**src/rtl/cover_pkg.sv**
```systemverilog
// rtl/cover_pkg.sv - shared types and helpers for the toggle cover reporters and collector
package cover_pkg;

  localparam int COVER_INDEX_W = 64;

  typedef logic [COVER_INDEX_W-1:0] cover_index_t;

  // Bits needed to hold the values 0..width inclusive.
  function automatic int clog2_w(input int width);
    int w;
    w = 0;
    for (int b = 0; b < 31; b++) begin
      if ((1 << b) < (width + 1)) w = b + 1;
    end
    return w;
  endfunction

endpackage

```
**src/rtl/cover_prio_enc.sv**
```systemverilog
// rtl/cover_prio_enc.sv - lowest-set-bit finder used to pick the next cover point to report
module cover_prio_enc #(
  parameter int WIDTH = 44,
  parameter int IDX_W = (WIDTH > 1) ? $clog2(WIDTH) : 1
) (
  input  logic [WIDTH-1:0] pending,
  output logic [IDX_W-1:0] idx,
  output logic             found
);

  // Scan from the top so the last assignment wins with the lowest set bit.
  always_comb begin
    idx   = '0;
    found = 1'b0;
    for (int i = WIDTH - 1; i >= 0; i--) begin
      if (pending[i]) begin
        idx   = IDX_W'(i);
        found = 1'b1;
      end
    end
  end

endmodule

```
**src/rtl/cover_toggle_collector.sv**
```systemverilog
// rtl/cover_toggle_collector.sv - sticky toggle-coverage bitmap that streams each first hit once as a global index
module cover_toggle_collector
  import cover_pkg::*;
#(
  parameter int           WIDTH       = 44,
  parameter cover_index_t COVER_INDEX = '0,
  parameter int           COVER_TOTAL = 0,
  localparam int          HC_W        = clog2_w(WIDTH)
) (
  input  logic               clock,
  input  logic               reset_n,
  input  logic [WIDTH-1:0]   valid,
  input  logic               clear,
  output logic               out_valid,
  input  logic               out_ready,
  output logic [63:0]        out_index,
  output logic [HC_W-1:0]    hit_count,
  output logic               all_hit
);

  localparam int IDX_W = (WIDTH > 1) ? $clog2(WIDTH) : 1;

  if (WIDTH < 1 || WIDTH > 1024) begin : g_bad_width
    $error("cover_toggle_collector: WIDTH out of range");
  end
  if (COVER_TOTAL != 0 && COVER_TOTAL < WIDTH) begin : g_bad_total
    $error("cover_toggle_collector: COVER_TOTAL smaller than WIDTH");
  end

  logic [WIDTH-1:0] covered_q, covered_d;
  logic [WIDTH-1:0] pending_q, pending_d;
  logic [WIDTH-1:0] pending_eff;
  logic [WIDTH-1:0] load_mask;
  logic             out_valid_q, out_valid_d;
  cover_index_t     out_index_q, out_index_d;
  logic [HC_W-1:0]  hit_count_q, hit_count_d;
  logic             all_hit_q, all_hit_d;
  logic [IDX_W-1:0] enc_idx;
  logic             enc_found;
  logic             stage_free;

  // A clearing cycle must not launch anything still pending from before the clear.
  assign pending_eff = clear ? '0 : pending_q;
  assign stage_free  = !out_valid_q || out_ready;
  assign load_mask   = (stage_free && enc_found) ? (WIDTH'(1) << enc_idx) : '0;

  cover_prio_enc #(
    .WIDTH (WIDTH),
    .IDX_W (IDX_W)
  ) u_prio_enc (
    .pending (pending_eff),
    .idx     (enc_idx),
    .found   (enc_found)
  );

  always_comb begin
    covered_d   = covered_q;
    pending_d   = pending_q;
    out_valid_d = out_valid_q;
    out_index_d = out_index_q;
    hit_count_d = '0;
    if (clear) begin
      covered_d = '0;
      pending_d = '0;
    end else begin
      covered_d = covered_q | valid;
      pending_d = (pending_q | (valid & ~covered_q)) & ~load_mask;
    end
    if (stage_free) begin
      out_valid_d = enc_found;
      if (enc_found) out_index_d = COVER_INDEX + cover_index_t'(enc_idx);
    end
    for (int i = 0; i < WIDTH; i++) begin
      hit_count_d = hit_count_d + HC_W'(covered_d[i]);
    end
    all_hit_d = &covered_d;
  end

  always_ff @(posedge clock or negedge reset_n) begin
    if (!reset_n) begin
      covered_q   <= '0;
      pending_q   <= '0;
      out_valid_q <= 1'b0;
      out_index_q <= '0;
      hit_count_q <= '0;
      all_hit_q   <= 1'b0;
    end else begin
      covered_q   <= covered_d;
      pending_q   <= pending_d;
      out_valid_q <= out_valid_d;
      out_index_q <= out_index_d;
      hit_count_q <= hit_count_d;
      all_hit_q   <= all_hit_d;
    end
  end

  assign out_valid = out_valid_q;
  assign out_index = out_index_q;
  assign hit_count = hit_count_q;
  assign all_hit   = all_hit_q;

endmodule
```
**config.mk**
```make
export PLATFORM = asap7
export DESIGN_NAME = cover_toggle_collector
export DESIGN_NICKNAME = d
export VERILOG_FILES = /design/src/rtl/cover_pkg.sv /design/src/rtl/cover_prio_enc.sv /design/src/rtl/cover_toggle_collector.sv
export SDC_FILE = /design/constraint.sdc
export NUM_CORES = 1
export LEC_CHECK = 0
export ABC_AREA = 1
export BUFFER_PORTS_ARGS = -buffer_cell BUFx2_ASAP7_75t_R
export CAP_MARGIN = 20
export CORE_ASPECT_RATIO = 2
export CORE_MARGIN = 3
export CORE_UTILIZATION = 45
export CORNER = TC
export CTS_CLUSTER_SIZE = 16
export DETAILED_ROUTE_END_ITERATION = 8
export PLACE_DENSITY = 0.67
export SYNTH_ARGS = -nofsm -noshare
export SYNTH_HDL_FRONTEND = slang
export SYNTH_SLANG_ARGS = --single-unit
```
**constraint.sdc**
```tcl
# times in ps, capacitances in fF
create_clock -name clock -period 1042 [get_ports clock]
set_input_delay 104.2 -clock clock [delete_from_list [all_inputs] [get_ports clock]]
set_output_delay 104.2 -clock clock [all_outputs]
set_load 1 [all_outputs]
```
==> flow_summary.ini, run 1 <==
[place]
place_inst = 1111
place_area_um2 = 111.7
io_buffers = 61
dp_hpwl_um = 2165
globalplace.congestion = 0.5599

[sta]
setup_viol = 0
rsz0062_at_grt = false
skew_ps = 5.067
fmax_mhz = 1156
min_period_ps = 864.9
worst_pin_slew_ps = 223.3
finalHoldViolCount = 0
setup_tns_ps = 0
drv_slew = 0
slew_headroom_pct = 30.20
period_share_pct = 83.01

[grt]
grtUsageTotal_pct = 6.755
grt_pass1_vias = 6551
grt_pass1_wl_um = 3739
grt_start_max_net_pins = 58
overflow = 0

[critical_path]
worstSetupStartpoint = clear
crit_type = in -> reg
reg2reg_depth = 25
r2r_start = covered_q[3]
required_ps = 1094
crit_arrival_ps = 917
cpMaxStageDelayCell = FAx1
crit_path_max_fanout = 30
critPathCaptureType = register
startpoint_type = input pin
max_stage_delay_ps = 64

[drt]
drc_errors = 0
wl_per_cell_um = 2.235
via_per_inst = 5.985
drt_iter0_drc = 134
dr.pass1.iters = 4
wl_um = 2519
vias = 6745
postRouteAntennaNets = 0

[synthesis]
yosys.area_share.xor_xnor_pct = 1.110
synthFlopType = DFFASRHQNx1
ys_ff_latch = 102
synth_fa_ha_area_share_pct = 7.466
mappedNetlistArea_um2 = 101.2
ys_types = 33
synthCells = 812
synth-async-reset-ratio_pct = 100.0
synthSimpleGateAreaFrac_pct = 19.72
synth_comb_area_leader = compound AO/OA/AOI/OAI gates
seq_area_frac_synth_pct = 38.22
synth_compound_area_share_pct = 19.82
yosys_warnings = 1
syn_avg_cell_area_um2 = 0.1246

[cts]
cts_tree = done
numCtsBuffers = 9
cts-root-buf = BUFx4
clock_sinks = 102
path_clk_slew_ps = 29
cts_hold_buffers = 0
h-tree-depth = 3
clock_path_buffers = 2
worstSkewPairLatency_ps = 69
postCtsSetupBuffers = 0
cts_resized = 0

[run]
maxCapViolCount = 0

[pwr]
intPower_uw = 272.9
irDropWorstVdd_mv = 1.668
power.total_uw = 519.4
p_seq_share_pct = 23.1
power.density_mw_per_mm2 = 4577
pwr-share-clk_pct = 13.2
sw_frac_of_total_pct = 47.45
combPwrFrac_pct = 63.8
leakagePower_uw = 0.06106
switchingPower_uw = 246.5

[die]
core_um2 = 218.9
rows = 77
dieArea_um2 = 451.6
fp.dieH_um = 27.20
dieWidth_um = 16.60
pin_count = 120
start_util_pct = 46.21

[finish]
drive_above_1_share_pct = 13.98
synthToLayoutAreaGrowth_pct = 12.19
antenna_cells = 0
nets = 1053
fin_cells = 1127
fin_area_um2 = 113.5

[outcome]
outcome = finished clean

[min_path]
hp-class = in -> async
flip-flops by register name, summed over array words and instances (netlist names):
signal,count
covered_q,44
pending_q,44
hit_count,6
out_index,6
all_hit,1
out_valid,1
routing by layer:
layer  routed length (µm)  part of all wire [%]  track usage, %
M2                    682                    27           10.51
M3                   1387                    55           15.62
M5                    105                   4.2           2.220
M7                      0                     0               0
M6                      0                     0               0
M4                    344                    14           4.324
cell families (layout without fill, tap and decap cells):
family,count (synthesis),after routing
buffers and inverters,258,261
and+or+nand+nor,214,214
AOI/OAI and AO/OA,192,192
DFF,102,102
adders and majority gates,37,37
xor gates and xnor gates,7,7
other,2,160
critical path: cells and delay by family:
family | cells | cell delay [ps]
AND/OR/NAND/NOR | 1 | 27
AO/OA/AOI/OAI | 1 | 40
XOR/XNOR | 1 | 35
buffers and inverters | 12 | 286
adder cells (fa/ha/maj) | 10 | 411
synth_stat cells (2+ instances only):
library cell,instances,share of area (%)
FAx1,37,7.5
NOR3x1,3,0.48
AO21x1,71,6.1
AND5x1,4,0.46
XOR2x2,6,0.95
NAND2x1,61,5.3
OR3x1,2,0.17
NAND3x2,2,0.58
AND4x1,6,0.61
NAND3x1,3,0.48
BUFx2,74,5.3
INVx1,177,7.7
INVx2,2,0.12
DFFASRHQNx1,102,38
AND3x1,4,0.35
NOR2x1,105,9.1
BUFx3,3,0.26
AND2x2,9,0.78
OAI21x1,23,2.7
OA21x2,20,2.0
OR2x2,11,0.95
AOI21x1,75,8.6
OR5x1,2,0.23
power groups by stage:
stage                     registers, µW  logic [µW]  clock network (µW)
after detailed placement            123         334                   0
after global placement              123         331                   0
after CTS                           120         335                68.8
final                               120         331                68.4
after global routing                121         354                72.0
after floorplan                     121         293                   0
final timing paths:
check,to,slack [ps]
max,hit_count[4],177
min,pending_q[7],50
max reg2reg,hit_count[4],228
min reg2reg,out_index[5],57
max in group asynchronous,covered_q[26],828
min in group clock,out_index[5],57
final cells by class:
class,instances,area (µm²)
Timing Repair Buffer,65,4.943
Sequential cell,102,38.67
Clock buffer,14,1.648
Tap cell,154,4.491
Fill cell,1278,105.4
Tie cell,160,6.998
Inverter,180,7.932
Multi-Input combinational cell,450,48.67
Clock inverter,2,0.1458
cells in the final DEF, fill, tap and decap left out:
cell,netlist,routed
INVx1,177,177
NOR2x1,105,105
DFFASRHQNx1,102,102
TIEHIx1,1,102
AOI21x1,75,75
AO21x1,71,71
NAND2x1,61,61
BUFx2,74,61
TIELOx1,1,58
FAx1,37,37
OAI21x1,23,23
OA21x2,20,20
OR2x2,11,11
AND2x2,9,9
BUFx4,0,9
XOR2x2,6,6
AND4x1,6,6
BUFx3,3,5
AND3x1,4,4
AND5x1,4,4
INVx3,1,3
NOR3x1,3,3
NAND3x1,3,3
BUFx10,0,3
INVx2,2,2
NAND3x2,2,2
OR5x1,2,2
OR3x1,2,2
XNOR2x2,1,1
NOR2x2,1,1
NAND2x2,1,1
AO32x1,1,1
OA211x2,1,1
AO22x1,1,1
BUFx8,0,1
through the flow:
stage               setup WS, ps  utilization, %  hold WS [ps]
detailed placement         94.01           51.02         58.96
finish                     177.1           51.84         50.17
CTS                        163.1           51.84         52.04
floorplan                  69.93               -         56.38
global placement           102.5           51.02         58.53
global route               124.5           51.84         49.99
Power figures use the tool's default switching activity.
==> run 2, diff against run 1 <==
==> constraint.sdc (replaced) <==
# times in ps, capacitances in fF
create_clock -name clock -period 900 [get_ports clock]
set_input_delay 90 -clock clock [delete_from_list [all_inputs] [get_ports clock]]
set_output_delay 90 -clock clock [all_outputs]
set_load 1 [all_outputs]
==> flow_summary.ini, run 2 (synthesis results as in run 1) <==
[grt]
grt_pass1_vias = 6684
grt_start_max_net_pins = 53
grt_pass1_wl_um = 3770
grtUsageTotal_pct = 6.794
overflow = 0

[sta]
period_share_pct = 88.48
skew_ps = 4.930
fmax_mhz = 1256
setup_viol = 0
worst_pin_slew_ps = 219.3
finalHoldViolCount = 0
setup_tns_ps = 0
min_period_ps = 796.3
drv_slew = 0
slew_headroom_pct = 31.47
rsz0062_at_grt = false

[drt]
via_per_inst = 5.883
wl_um = 2530
drt_iter0_drc = 120
wl_per_cell_um = 2.239
dr.pass1.iters = 4
vias = 6648
drc_errors = 0
postRouteAntennaNets = 0

[critical_path]
rrSetupSlack_ps = 112
reg2reg_depth = 25
critPathCaptureType = register
crit_type = in -> reg
crit_arrival_ps = 848
worst_r2r_endpoint = hit_count[4]
required_ps = 952
r2r_start = covered_q[3]
crit_path_max_fanout = 21
startpoint_type = input pin

[cts]
cts_tree = done
worstSkewPairLatency_ps = 69
clock_sinks = 102
clock_path_buffers = 2
path_clk_slew_ps = 27
h-tree-depth = 3
postCtsSetupBuffers = 0
cts_resized = 0
cts-root-buf = BUFx4
numCtsBuffers = 9
cts_hold_buffers = 0

[finish]
fill_cells = 1246
layout_common_cells = INVx1 (177), NOR2x1 (105), DFFASRHQNx1 (102), TIEHIx1 (102), AOI21x1 (75)
final_common_cell = INVx1
drive_above_1_share_pct = 14.24
synthToLayoutAreaGrowth_pct = 12.42
nets = 1058
fin_area_um2 = 113.7
final_util_pct = 51.95
antenna_cells = 0
top_regs = covered_q x44, pending_q x44

[die]
start_util_pct = 46.21
pin_count = 120
dieArea_um2 = 451.6
rows = 77
dieWidth_um = 16.60
fp.dieH_um = 27.20
core_um2 = 218.9

[place]
globalplace.congestion = 0.5684
dp_hpwl_um = 2200
io_buffers = 61
place_area_um2 = 112.1

[outcome]
outcome = finished clean

[run]
maxCapViolCount = 0

[pwr]
leakagePower_uw = 0.06131
power.density_mw_per_mm2 = 5231
irDropWorstVdd_mv = 3.046

[min_path]
hp-class = in -> async
-- run 2: cell count changes in the layout (fill, tap and decap cells not counted), sizes merged --
cell  before  now
BUF       79   84
INV      182  180
-- run 2: how the worst max path moves through the flow --
stage           from      endpoint  slack (ps)  cells past startpoint
4_1_cts        clear  hit_count[4]         100                     25
3_5_place_dp   clear  hit_count[4]          30                     25
2_1_floorplan  clear  hit_count[4]           2                     29
3_3_place_gp   clear  hit_count[4]          32                     25
5_1_grt        clear  hit_count[4]          54                     25
6_report       clear  hit_count[4]         104                     25
-- run 2: layer usage --
metal	track usage [%]	wire length, µm	vias to the layer above
M1	-	-	2503
M2	10.51	677	3713
M3	15.63	1365	380
M4	4.128	356	52
M5	2.627	129	0
M6	0	0	0
M7	0	0	-
-- run 2: critical path, stage by stage --
cell    delay (ps)
BUFx3           28
INVx3           38
OA21x2          38
FAx1            56
INVx1           19
FAx1            62
INVx1           22
FAx1            43
INVx1           20
FAx1            44
INVx1           18
FAx1            44
INVx1           19
FAx1            40
INVx1           18
FAx1            39
INVx1           18
AND2x2          26
FAx1            21
INVx1           18
FAx1            24
INVx1           18
FAx1            24
INVx1           17
XOR2x2          35
-- run 2: cell type report --
type	instances	area, µm²	area share [%]
multi-input cells	450	48.67	42.79
flip-flops and latches	102	38.67	34.00
inverters	180	7.932	6.974
tie cells	160	6.998	6.154
repair buffers	70	5.322	4.679
well taps	154	4.491	3.949
clock buffers	14	1.648	1.449
-- run 2: metrics by stage --
stage / worst slack (ps) / hold WS (ps) / power, µW / std cells
2_1_floorplan: 1.838 / 56.38 / 479.6 / 970
3_3_place_gp: 32.24 / 58.53 / 524.1 / 1116
5_1_grt: 53.50 / 39.43 / 630.7 / 1130
4_1_cts: 99.75 / 43.45 / 602.7 / 1130
3_5_place_dp: 29.71 / 59.16 / 528.3 / 1116
6_report: 103.7 / 40.92 / 594.9 / 1130
-- run 2: power breakdown --
part	leakage, µW	switching [µW]	total, µW	internal [µW]
logic	0.0424	227	380	154
registers	0.0169	10.0	139	129
clock network	0.00206	42.4	75.6	33.3
total	0.0613	279	595	315
